$ cat src/rtl/row_buffer_writer_if.sv
// Pixel stream handshake between a raster source and the row buffer writer.
// master = pixel source, slave = row_buffer_writer.
interface row_buffer_writer_if #(
  parameter int PIX_WIDTH = 8
) ();
  logic                 pix_valid;
  logic                 pix_ready;
  logic [PIX_WIDTH-1:0] pix_data;
  logic                 pix_sof;

  modport master (output pix_valid, output pix_data, output pix_sof, input pix_ready);
  modport slave  (input pix_valid, input pix_data, input pix_sof, output pix_ready);
endinterface

$ cat src/rtl/row_buffer_writer.sv
// Packs a raster pixel stream into words and writes rows round-robin into the row BRAMs.
// Optional RBW_STALL_CNT_EN adds a saturating stall_cnt output (cycles stalled with data waiting).
module row_buffer_writer #(
  parameter int PIX_WIDTH         = 8,
  parameter int PIX_PER_WORD      = 4,
  parameter int BRAM_W_DATA_WIDTH = 32,
  parameter int IMG_WIDTH         = 512,
  parameter int BRAMs             = 4,
  parameter int BRAM_ADDR         = 2,
  parameter int BRAM_DEPTH_ADDR   = 7
) (
  input  logic                         clk,
  input  logic                         rst_n,
  row_buffer_writer_if.slave           pix,
  input  logic                         row_release,
  output logic                         EN_A,
  output logic [BRAM_ADDR-1:0]         BRAM_W,
  output logic [BRAM_DEPTH_ADDR-1:0]   ADDR_A,
  output logic [BRAM_W_DATA_WIDTH-1:0] DIN_A,
  output logic                         row_done,
  output logic [BRAM_ADDR:0]           rows_filled,
  output logic                         release_err
`ifdef RBW_STALL_CNT_EN
  ,
  output logic [15:0]                  stall_cnt
`endif
);

  localparam int WORDS_PER_ROW = IMG_WIDTH / PIX_PER_WORD;
  localparam int LANE_W        = (PIX_PER_WORD > 1) ? $clog2(PIX_PER_WORD) : 1;

  localparam logic [BRAM_DEPTH_ADDR-1:0] LAST_ADDR = BRAM_DEPTH_ADDR'(WORDS_PER_ROW - 1);
  localparam logic [BRAM_ADDR-1:0]       LAST_BRAM = BRAM_ADDR'(BRAMs - 1);
  localparam logic [BRAM_ADDR:0]         FULL_ROWS = (BRAM_ADDR + 1)'(BRAMs);
  localparam logic [LANE_W-1:0]          LAST_LANE = LANE_W'(PIX_PER_WORD - 1);

  if (IMG_WIDTH % PIX_PER_WORD != 0) begin : g_err_img_width
    $error("IMG_WIDTH must be a multiple of PIX_PER_WORD");
  end
  if (PIX_WIDTH * PIX_PER_WORD != BRAM_W_DATA_WIDTH) begin : g_err_word_width
    $error("PIX_WIDTH*PIX_PER_WORD must equal BRAM_W_DATA_WIDTH");
  end
  if (PIX_PER_WORD < 2) begin : g_err_ppw
    $error("PIX_PER_WORD must be at least 2");
  end
  if ((1 << BRAM_ADDR) < BRAMs) begin : g_err_bram_addr
    $error("BRAM_ADDR too narrow for BRAMs");
  end
  if ((1 << BRAM_DEPTH_ADDR) < WORDS_PER_ROW) begin : g_err_depth_addr
    $error("BRAM_DEPTH_ADDR too narrow for one row");
  end

  typedef enum logic [1:0] {
    IDLE  = 2'd0,
    FILL  = 2'd1,
    STALL = 2'd2
  } state_t;

  state_t state_reg, state_next;

  logic                         pix_ready_reg;
  logic [LANE_W-1:0]            lane_reg;
  logic [BRAM_DEPTH_ADDR-1:0]   wr_addr_reg;
  logic [BRAM_ADDR-1:0]         wr_bram_reg;
  logic                         en_a_reg;
  logic [BRAM_ADDR-1:0]         bram_w_reg;
  logic [BRAM_DEPTH_ADDR-1:0]   addr_a_reg;
  logic [BRAM_W_DATA_WIDTH-1:0] din_a_reg;
  logic                         row_done_reg;
  logic [BRAM_ADDR:0]           rows_filled_reg, rows_filled_next;
  logic                         release_err_reg, release_err_next;

  logic accept, sof_accept, pix_take, word_issue, row_end;
  logic [BRAM_W_DATA_WIDTH-1:0] word_full;

  always_comb begin
    accept     = pix.pix_valid && pix_ready_reg;
    sof_accept = accept && pix.pix_sof;
    pix_take   = accept && !pix.pix_sof && (state_reg == FILL);
    word_issue = pix_take && (lane_reg == LAST_LANE);
    row_end    = word_issue && (wr_addr_reg == LAST_ADDR);
  end

  // Lanes 0..N-2 are buffered; the top lane comes straight from the completing pixel.
  genvar gi;
  generate
    for (gi = 0; gi < PIX_PER_WORD - 1; gi++) begin : g_lane
      logic [PIX_WIDTH-1:0] data_reg;
      logic                 load;

      assign load = (sof_accept && (gi == 0)) || (pix_take && (lane_reg == LANE_W'(gi)));

      always_ff @(posedge clk or negedge rst_n) begin
        if (!rst_n) begin
          data_reg <= '0;
        end else if (load) begin
          data_reg <= pix.pix_data;
        end
      end

      assign word_full[gi*PIX_WIDTH +: PIX_WIDTH] = data_reg;
    end
  endgenerate

  assign word_full[(PIX_PER_WORD-1)*PIX_WIDTH +: PIX_WIDTH] = pix.pix_data;

  // A completed row is counted in its row_done cycle, so a release in that
  // same cycle cancels it out.
  always_comb begin
    rows_filled_next = rows_filled_reg;
    release_err_next = release_err_reg;
    if (row_release && !row_done_reg && (rows_filled_reg == '0)) begin
      release_err_next = 1'b1;
    end
    if (sof_accept) begin
      rows_filled_next = '0;
    end else if (row_done_reg && !row_release) begin
      rows_filled_next = rows_filled_reg + 1'b1;
    end else if (!row_done_reg && row_release && (rows_filled_reg != '0)) begin
      rows_filled_next = rows_filled_reg - 1'b1;
    end
  end

  // The row just finished is still pending in rows_filled_next, hence the -1.
  always_comb begin
    state_next = state_reg;
    case (state_reg)
      IDLE: begin
        if (sof_accept) begin
          state_next = FILL;
        end
      end
      FILL: begin
        if (row_end && (rows_filled_next >= FULL_ROWS - 1'b1)) begin
          state_next = STALL;
        end
      end
      STALL: begin
        if ((rows_filled_reg < FULL_ROWS) && !row_done_reg) begin
          state_next = FILL;
        end
      end
      default: state_next = IDLE;
    endcase
  end

  always_ff @(posedge clk or negedge rst_n) begin
    if (!rst_n) begin
      state_reg     <= IDLE;
      pix_ready_reg <= 1'b0;
    end else begin
      state_reg     <= state_next;
      pix_ready_reg <= (state_next != STALL);
    end
  end

  always_ff @(posedge clk or negedge rst_n) begin
    if (!rst_n) begin
      lane_reg        <= '0;
      wr_addr_reg     <= '0;
      wr_bram_reg     <= '0;
      en_a_reg        <= 1'b0;
      bram_w_reg      <= '0;
      addr_a_reg      <= '0;
      din_a_reg       <= '0;
      row_done_reg    <= 1'b0;
      rows_filled_reg <= '0;
      release_err_reg <= 1'b0;
    end else begin
      en_a_reg        <= word_issue;
      row_done_reg    <= row_end;
      rows_filled_reg <= rows_filled_next;
      release_err_reg <= release_err_next;
      if (sof_accept) begin
        // Frame restart: the partial word is dropped and the sof pixel sits in lane 0.
        lane_reg    <= LANE_W'(1);
        wr_addr_reg <= '0;
        wr_bram_reg <= '0;
        addr_a_reg  <= '0;
        bram_w_reg  <= '0;
      end else if (pix_take) begin
        if (word_issue) begin
          lane_reg   <= '0;
          addr_a_reg <= wr_addr_reg;
          bram_w_reg <= wr_bram_reg;
          din_a_reg  <= word_full;
          if (row_end) begin
            wr_addr_reg <= '0;
            wr_bram_reg <= (wr_bram_reg == LAST_BRAM) ? '0 : wr_bram_reg + 1'b1;
          end else begin
            wr_addr_reg <= wr_addr_reg + 1'b1;
          end
        end else begin
          lane_reg <= lane_reg + 1'b1;
        end
      end
    end
  end

`ifdef RBW_STALL_CNT_EN
  logic [15:0] stall_cnt_reg;

  always_ff @(posedge clk or negedge rst_n) begin
    if (!rst_n) begin
      stall_cnt_reg <= '0;
    end else if (sof_accept) begin
      stall_cnt_reg <= '0;
    end else if ((state_reg == STALL) && pix.pix_valid && !pix_ready_reg
                 && (stall_cnt_reg != 16'hFFFF)) begin
      stall_cnt_reg <= stall_cnt_reg + 16'd1;
    end
  end

  assign stall_cnt = stall_cnt_reg;
`else
  // Stall counter not built.
`endif

  assign pix.pix_ready = pix_ready_reg;
  assign EN_A          = en_a_reg;
  assign BRAM_W        = bram_w_reg;
  assign ADDR_A        = addr_a_reg;
  assign DIN_A         = din_a_reg;
  assign row_done      = row_done_reg;
  assign rows_filled   = rows_filled_reg;
  assign release_err   = release_err_reg;

endmodule

$ cat src/flat_wrapper.sv
// flat-port wrapper written by rule: the top's interface ports become plain ports
module row_buffer_writer_flat 
#(
  parameter int PIX_WIDTH         = 8,
  parameter int PIX_PER_WORD      = 4,
  parameter int BRAM_W_DATA_WIDTH = 32,
  parameter int IMG_WIDTH         = 512,
  parameter int BRAMs             = 4,
  parameter int BRAM_ADDR         = 2,
  parameter int BRAM_DEPTH_ADDR   = 7
)
  (clk, rst_n, row_release, EN_A, BRAM_W, ADDR_A, DIN_A, row_done, rows_filled, release_err, pix_pix_valid, pix_pix_data, pix_pix_sof, pix_pix_ready);
  row_buffer_writer_if #(.PIX_WIDTH(PIX_WIDTH)) pix_i ();
  input  logic clk;
  input  logic rst_n;
  input  logic row_release;
  output logic EN_A;
  output logic [BRAM_ADDR-1:0] BRAM_W;
  output logic [BRAM_DEPTH_ADDR-1:0] ADDR_A;
  output logic [BRAM_W_DATA_WIDTH-1:0] DIN_A;
  output logic row_done;
  output logic [BRAM_ADDR:0] rows_filled;
  output logic release_err;
  input wire logic [$bits(pix_i.pix_valid)-1:0] pix_pix_valid;
  input wire logic [$bits(pix_i.pix_data)-1:0] pix_pix_data;
  input wire logic [$bits(pix_i.pix_sof)-1:0] pix_pix_sof;
  output wire logic [$bits(pix_i.pix_ready)-1:0] pix_pix_ready;
  assign pix_i.pix_valid = pix_pix_valid;
  assign pix_i.pix_data = pix_pix_data;
  assign pix_i.pix_sof = pix_pix_sof;
  assign pix_pix_ready = pix_i.pix_ready;
  row_buffer_writer #(.PIX_WIDTH(PIX_WIDTH), .PIX_PER_WORD(PIX_PER_WORD), .BRAM_W_DATA_WIDTH(BRAM_W_DATA_WIDTH), .IMG_WIDTH(IMG_WIDTH), .BRAMs(BRAMs), .BRAM_ADDR(BRAM_ADDR), .BRAM_DEPTH_ADDR(BRAM_DEPTH_ADDR)) u_core (.clk(clk), .rst_n(rst_n), .pix(pix_i), .row_release(row_release), .EN_A(EN_A), .BRAM_W(BRAM_W), .ADDR_A(ADDR_A), .DIN_A(DIN_A), .row_done(row_done), .rows_filled(rows_filled), .release_err(release_err));
endmodule
$ cat config.mk
export PLATFORM = asap7
export DESIGN_NAME = row_buffer_writer_flat
export DESIGN_NICKNAME = d
export VERILOG_FILES = /design/src/rtl/row_buffer_writer_if.sv /design/src/rtl/row_buffer_writer.sv /design/src/flat_wrapper.sv
export SDC_FILE = /design/constraint.sdc
export NUM_CORES = 1
export LEC_CHECK = 0
export BUFFER_PORTS_ARGS = -buffer_cell BUFx4_ASAP7_75t_R
export CORE_ASPECT_RATIO = 0.6
export CORE_MARGIN = 1
export CORE_UTILIZATION = 50
export CORNER = TC
export DETAILED_ROUTE_END_ITERATION = 8
export GPL_TIMING_DRIVEN = 0
export PLACE_DENSITY_LB_ADDON = 0.3
export SYNTH_ARGS = -nofsm -noshare
export SYNTH_HDL_FRONTEND = slang
export SYNTH_SLANG_ARGS = --single-unit
$ cat constraint.sdc
# times in ps, capacitances in fF
create_clock -name clk -period 319 [get_ports clk]
set_input_delay 31.9 -clock clk [delete_from_list [all_inputs] [get_ports clk]]
set_output_delay 31.9 -clock clk [all_outputs]
set_load 3 [all_outputs]
; Word-level counts from Yosys, hierarchy flattened
; Cells that the tools add are included.
[word_totals]
regBits = 85
input_bits = 13
out_inout_bits = 48
elab_cells = 85
[op_classes]
addsub = 5
n_lt_le_gt_ge = 2
eq_ne = 8
muxes = 25
bitwise_logic = 1
reduce_logical = 29
[ops]
columns = operator, n
row1 = 7-bit two-way mux, 7
row2 = 2-bit two-way mux, 14
row3 = 1-bit logical AND, 15
row4 = 3-bit two-way mux, 3
row5 = "2-bit equality test, second input constant", 4
row6 = "7-bit by 1-bit adder with 7-bit output, second input constant", 1
row7 = "7-bit equality test, second input constant", 1
row8 = 2-bit case mux with 3 select lines, 1
row9 = 3-bit AND reduction, 2
row10 = 2-bit nonzero test, 3
row11 = "2-bit by 1-bit adder with 2-bit output, second input constant", 2
row12 = "2-bit by 1-bit equality test with 1-bit output, second input constant", 2
row13 = 2-bit zero test, 2
row14 = "3-bit by 1-bit adder with 3-bit output, second input constant", 1
row15 = "3-bit by 2-bit >= comparator with 1-bit output, second input constant", 1
row16 = 1-bit zero test, 3
row17 = 3-bit zero test, 1
row18 = "3-bit less-than comparator, second input constant", 1
row19 = 3-bit nonzero test, 1
row20 = "3-bit by 1-bit subtractor with 3-bit output, second input constant", 1
row21 = "2-bit inequality test, second input constant", 1
row22 = 2-bit AND reduction, 1
row23 = 1-bit logical OR, 1
row24 = 1-bit NOT, 1

; Depth between registers and ports, before layout
; Gate-level depths: netlist of the first run.
[logic_depth]
ltp_word = 11
depth_mapped = 7
depth_no_buf = 5

; Worst setup path before layout of the first run
; No wires, ideal clock.
[synth_path]
kind = flip-flop to flip-flop
from = register u_core.lane_reg[1]
to = register u_core.din_a_reg[10], in the netlist u_core.DIN_A[10]
setup_ps = 18.9
arrival_time_ps = 252.2
required_ps = 300.1
setup_slack_ps = 48.0
path_stages_with_launch = 8
n_path_buf = 3
period_less_slack_ps = 271.0
cell_sequence = DFFASRHQNx1 -> OR3x1 -> OR5x1 -> BUFx6f -> INVx4 -> BUFx4f -> BUFx4f -> OA21x2
[synth_via]
elab_chain_cells = 3
[synth_rtl]
columns = element, line
row1 = from (decl), row_buffer_writer.sv:62  ; logic [LANE_W-1:0] lane_reg;
row2 = from (signal assigned), row_buffer_writer.sv:194  ; lane_reg <= lane_reg + 1'b1;
row3 = 2-bit equality test, row_buffer_writer.sv:80  ; word_issue = pix_take && (lane_reg == LAST_LANE);
row4 = 1-bit logical AND, row_buffer_writer.sv:80
row5 = net u_core.word_issue, row_buffer_writer.sv:73  ; logic accept, sof_accept, pix_take, word_issue, row_end;
row6 = 3-bit AND reduction (no source line), -
row7 = to (signal assigned), row_buffer_writer.sv:186  ; din_a_reg <= word_full;
row8 = to (decl), row_buffer_writer.sv:68  ; logic [BRAM_W_DATA_WIDTH-1:0] din_a_reg;
; The timed path passes the listed nets, and every way through them passes these cells.
; A chain may end at the register's enable or synchronous reset.

; Final worst setup path of the first run
; Same ends and word-level chain as after synthesis.

==> run_results.csv, run 1 <==
group,metric,value,unit
routing,avgRoutedWirePerCell,1.85,microns
logic_synthesis,ys_warn_count,1,
critical_path,cp.required,368,ps
finish,synthToLayoutAreaGrowth,23.9,%
clock_tree,cts_hold_buf,8,
timing,hold_slack,-4.93,ps
critical_path,cp_cell_sequence,"OR3x1 > OR5x1 > BUFx6f > INVx4 > BUFx4f > BUFx4f > OA21x2",
floorplanning,die_w,15.8,microns
floorplanning,die_h,10.3,microns
pwr,power_density,15200,mW/mm^2
clock_tree,cts_sinks,85,
timing,worst_pin_slew,245,ps
placed_design,gp_congestion,0.572,
pwr,p_int,711,uW
global_route,grt_use_total,8.59,%
routing,drc,0,
pwr,switchingPower,375,uW
critical_path,cpMostUsedCell,"BUFx4f",
clock_tree,cts_tree,"done",
critical_path,slowest_delay,75,ps
logic_synthesis,async_flop_share,100,%
global_route,grt_start_max_net_pins,86,
finish,nFillCells,590,
timing,slew_viol_final,0,
timing,setup_viol,0,
logic_synthesis,synth.largest_area_cell,"DFFASRHQNx1",
routing,vias_per_cell,6.62,
clock_tree,htree_levels,3,
routing,drt_pass1_iterations,3,
timing,rsz0062_at_grt,"false",
clock_tree,post_cts_resized,0,
logic_synthesis,synthTopCellsByCount,"DFFASRHQNx1, INVx1, AO21x1, OA21x2, NAND2x1",
timing,max_freq,3340,MHz
pwr,pwr-share-seq,42.5,%
routing,drtAntennaViolNets,0,
logic_synthesis,synth_top_area_share,56.0,%
logic_synthesis,netlist_area,57.5,sq um
global_route,grt-ovfl-total,0,
pwr,total_power,1090,uW
clock_tree,clock_latency,65,ps
floorplanning,dieArea,163,sq um
routing,drtIter0Drc,74,
pwr,max-vdd-ir-drop,4050,uV
finish,drive_above_1_share,28.9,%
outcome,status,"finished, violations left",
clock_tree,numCtsBuffers,9,
floorplanning,start_util,51.5,%
critical_path,worstPathMaxFanout,10,
logic_synthesis,synth_ff_type,"DFFASRHQNx1",
clock_tree,clockBufferDepth,2,
placed_design,portBuffers,59,
finish,nets,559,
outcome,failed_checks,"negative hold slack",
min_path,hp-class,"input pin to asynchronous set/reset pin",
timing,fin_tns_setup,0,ps
global_route,grt_pass1_wl,1800,microns
logic_synthesis,synth_seq_cells,85,
timing,post-route-period-util,93.9,%
critical_path,crit_type,"flip-flop to flip-flop",
critical_path,end_kind,"flip-flop",
clock_tree,postCtsSetupRepairBufs,0,
pwr,leakage,0.0507,uW
logic_synthesis,synthTopCellsByArea,"DFFASRHQNx1, AO21x1, INVx1",
logic_synthesis,synth_most_common_cell,"DFFASRHQNx1",
logic_synthesis,netlist_instances,384,
routing,wl,1130,microns
floorplanning,pin_count,61,
finish,largest_reg_flops,32,
logic_synthesis,syn_avg_cell_area,0.150,sq um
critical_path,cp.arrival,348,ps
pwr,clock_power_share,18.1,%
clock_tree,clk_pin_slew,27,ps
timing,min_period,299,ps
clock_tree,cts_root_buf,"BUFx4",
timing,hold_viol_final,7,
pwr,switching_share,34.5,%
routing,num_vias,4046,
floorplanning,coreArea,112,sq um
pwr,comb_power_share,39.5,%
placed_design,dp_hpwl,810,microns
logic_synthesis,synthDistinctLibCells,28,
critical_path,cp_slowest_cell,"DFFASRHQNx1",
logic_synthesis,synth_seq_area_share,56.0,%
critical_path,start_kind,"flip-flop",
timing,slew_headroom,23.5,%
run,drv_cap,0,
timing,clock_skew,4.24,ps
finish,diodes,0,
critical_path,ff2ff_path_depth,7,
floorplanning,row_count,30,
global_route,grt_pass1_vias,3572,
[placed cells by master, fill, tap and decap left out]
cell type and count:
BUFx8 1, AO21x1 43, INVx4 3, NOR3x1 1, XNOR2x2 3, INVx1 71
OR5x1 2, BUFx6f 1, AND5x1 3, INVx3 1, BUFx4f 2, BUFx4 68
NOR2x1 4, AND2x2 15, OR3x1 15, INVx6 1, OA211x2 2, OA21x2 30
BUFx2 26, AOI211x1 9, BUFx10 1, BUFx3 1, AO33x2 1, OR4x1 5
OR2x2 2, OAI21x1 11, DFFASRHQNx1 85, INVx2 1, TIEHIx1 85, AOI221x1 2
AND4x1 1, AND3x1 27, NAND2x1 28
[path summary, 6_finish.rpt]
path                       slack (ps)                              end                               from
setup / recovery                   20     u_core.DIN_A[10]$_DFFE_PN0P_     u_core.lane_reg[1]$_DFFE_PN0P_
hold / removal                     -5     u_core.ADDR_A[0]$_DFFE_PN0P_                              rst_n
setup reg to reg                   20     u_core.DIN_A[10]$_DFFE_PN0P_     u_core.lane_reg[1]$_DFFE_PN0P_
hold reg to reg                    61     u_core.BRAM_W[1]$_DFFE_PN0P_  u_core.wr_bram_reg[1]$_DFFE_PN0P_
max in group asynchronous         254     u_core.DIN_A[17]$_DFFE_PN0P_                              rst_n
min in group clk                   10  u_core.rows_filled[2]$_DFF_PN0_                        row_release
[final cells by class]
type / count / area [sq um] / share of cell area, %
clock buffer: 12 / 1.37 / 1.92
buffer: 21 / 1.71 / 2.39
multi-input combinational: 204 / 20.3 / 28.4
sequential: 85 / 32.2 / 45.2
inverter: 73 / 3.25 / 4.56
timing repair buffer: 67 / 6.60 / 9.27
tie: 85 / 3.72 / 5.22
tap: 60 / 1.75 / 2.46
clock inverter: 4 / 0.365 / 0.512
[layer usage]
layer  part of all wire (%)  GRT usage, %  vias to the layer above  wire length, microns
M7                        0             0                        -                     0
M6                        0             0                        0                     0
M5                      2.6          2.07                        0                    29
M4                       15          3.30                       38                   166
M3                       44          14.8                      321                   492
M2                       39          22.5                     2202                   439
M1                        -             -                     1485                     -
[stage by stage]
step / instances / worst slack [ps] / util [%] / instance area [sq um]
6_report: 611 / 19.6 / 63.9 / 71.3
5_1_grt: 611 / 12.1 / 63.9 / 71.3
4_1_cts: 611 / 21.0 / 63.9 / 71.3
2_1_floorplan: 468 / 48.0 / - / 61.2
3_3_place_gp: 587 / 29.6 / 61.8 / 68.9
3_5_place_dp: 587 / 26.4 / 61.8 / 68.9
[worst max-delay path, delay by kind of cell (launching register included)]
| kind | cells | cell delay (ps) |
|---|---|---|
| buffers and inverters | 4 | 95 |
| and+or+nand+nor | 2 | 85 |
| DFF | 1 | 75 |
| AOI/OAI and AO/OA | 1 | 24 |
[power groups by stage]
stage	registers (uW)	clock network (uW)	logic [uW]
floorplan	464	0	283
global placement	469	0	424
detailed placement	470	0	428
CTS	461	197	431
global route	466	205	449
finish	461	196	428
[kinds of logic after synthesis]
| kind of cell | count (synthesis) | synth area share [%] |
|---|---|---|
| AOI/OAI and AO/OA | 98 | 18.2 |
| xor gates and xnor gates | 3 | 0.837 |
| buffers and inverters | 94 | 8.62 |
| DFF | 85 | 56.0 |
| other | 1 | 0.0761 |
| and+or+nand+nor | 103 | 16.2 |
Note: power is estimated with default switching activity, not from simulation.
==> run 2: changes to the inputs <==
- ABC_CLOCK_PERIOD_IN_PS: not set -> 319
- PLACE_DENSITY: not set -> 0.72
- PLACE_DENSITY_LB_ADDON: 0.3 -> not set
==> run_results.csv, run 2 (synthesis results as in run 1) <==
group,metric,value,unit
clock_tree,clockBufferDepth,2,
routing,drtAntennaViolNets,0,
routing,wl_m2,448,microns
floorplanning,pin_count,61,
clock_tree,clock_latency,65,ps
critical_path,end_kind,"flip-flop",
timing,rsz0062_at_grt,"false",
critical_path,slowest_delay,75,ps
timing,slew_headroom,22.9,%
critical_path,ff2ff_path_depth,7,
critical_path,cp.arrival,349,ps
placed_design,gp_congestion,0.553,
routing,num_vias,3988,
clock_tree,htree_levels,3,
global_route,grt_start_max_net_pins,86,
clock_tree,cts_root_buf,"BUFx4",
timing,clock_skew,3.99,ps
floorplanning,row_count,30,
routing,wl,1120,microns
clock_tree,cts_tree,"done",
pwr,max-vdd-ir-drop,3940,uV
clock_tree,clk_pin_slew,26,ps
floorplanning,die_w,15.8,microns
clock_tree,cts_hold_buf,8,
global_route,grt_pass1_wl,1820,microns
floorplanning,start_util,51.5,%
finish,nets,560,
routing,vias_per_cell,6.52,
critical_path,worstPathMaxFanout,10,
critical_path,start_kind,"flip-flop",
critical_path,cp_slowest_cell,"DFFASRHQNx1",
timing,setup_viol,0,
pwr,power_density,15200,mW/mm^2
timing,slew_viol_final,0,
global_route,grt_use_total,8.65,%
timing,worst_pin_slew,247,ps
clock_tree,numCtsBuffers,9,
routing,m3RoutedLength,497,microns
timing,hold_viol_final,0,
finish,final_cell_mix,"DFFASRHQNx1, TIEHIx1, INVx1",
pwr,total_power,1090,uW
finish,largest_reg_flops,32,
critical_path,crit_type,"flip-flop to flip-flop",
routing,avgRoutedWirePerCell,1.83,microns
clock_tree,postCtsSetupRepairBufs,0,
min_path,hp-class,"input pin to asynchronous set/reset pin",
timing,max_freq,3330,MHz
global_route,grt_pass1_vias,3633,
placed_design,portBuffers,59,
placed_design,dp_hpwl,803,microns
timing,post-route-period-util,94.1,%
run,drv_cap,0,
floorplanning,die_h,10.3,microns
critical_path,cp.required,367,ps
global_route,grt-ovfl-total,0,
clock_tree,cts_sinks,85,
outcome,status,"complete, no violations",
finish,synthToLayoutAreaGrowth,24.1,%
floorplanning,coreArea,112,sq um
routing,drc,0,
critical_path,cp_cell_sequence,"OR3x1 > OR5x1 > BUFx6f > INVx4 > BUFx4f > BUFx4f > OA21x2",
pwr,leakage,0.0508,uW
finish,diodes,0,
routing,drt_pass1_iterations,4,
critical_path,cpMostUsedCell,"BUFx4f",
timing,min_period,300,ps
floorplanning,dieArea,163,sq um
timing,fin_tns_setup,0,ps
clock_tree,post_cts_resized,0,
finish,drive_above_1_share,29.0,%
routing,route.m4.wl,153,microns
finish,final_util,63.9,%
routing,drtIter0Drc,36,
## run 2: metal layers
layer / up-vias / track usage, % / share of wire (%)
M5: 0 / 1.86 / 2.0
M7: - / 0 / 0
M4: 41 / 3.76 / 14
M3: 272 / 15.0 / 44
M2: 2188 / 22.2 / 40
M6: 0 / 0 / 0
M1: 1487 / - / -
## run 2: where the power goes
group,internal [uW],leakage (uW),switching [uW]
clock network,83.9,0.00212,113
registers,413,0.0141,48.5
logic,214,0.0345,214
total,711,0.0507,375
## run 2: layout make-up
class	count	area [sq um]
clock inverter	4	0.365
buffer	21	1.71
sequential	85	32.2
inverter	73	3.25
clock buffer	12	1.37
fill	601	40.2
multi-input combinational	204	20.3
tie	85	3.72
timing repair buffer	68	6.68
tap	60	1.75
## run 2: critical path, delay by kind of cell, from the launching register on
kind / cells / cell delay, ps
flops: 1 / 75
buf+inv: 4 / 96
compound gates: 1 / 23
simple gates: 2 / 85
## run 2: final timing paths
check                                                   from                               to  slack (ps)
setup / recovery              u_core.lane_reg[1]$_DFFE_PN0P_      u_core.DIN_A[7]$_DFFE_PN0P_          19
hold / removal                                         rst_n  u_core.rows_filled[0]$_DFF_PN0_           4
setup reg to reg              u_core.lane_reg[1]$_DFFE_PN0P_      u_core.DIN_A[7]$_DFFE_PN0P_          19
hold reg to reg            u_core.wr_bram_reg[1]$_DFFE_PN0P_     u_core.BRAM_W[1]$_DFFE_PN0P_          62
max in group asynchronous                              rst_n      u_core.DIN_A[5]$_DFFE_PN0P_         243
min in group clk                                 row_release  u_core.rows_filled[2]$_DFF_PN0_           9
## run 2: metrics by stage
step / area (sq um) / std cells / hold WS [ps] / setup WS, ps
after detailed placement: 68.9 / 587 / 65.3 / 27.3
after global routing: 71.3 / 612 / 10.3 / 11.3
after global placement: 68.9 / 587 / 63.9 / 28.6
final: 71.3 / 612 / 4.47 / 18.8
after CTS: 71.3 / 611 / 7.68 / 21.7
after floorplan: 61.2 / 468 / 10.7 / 48.0
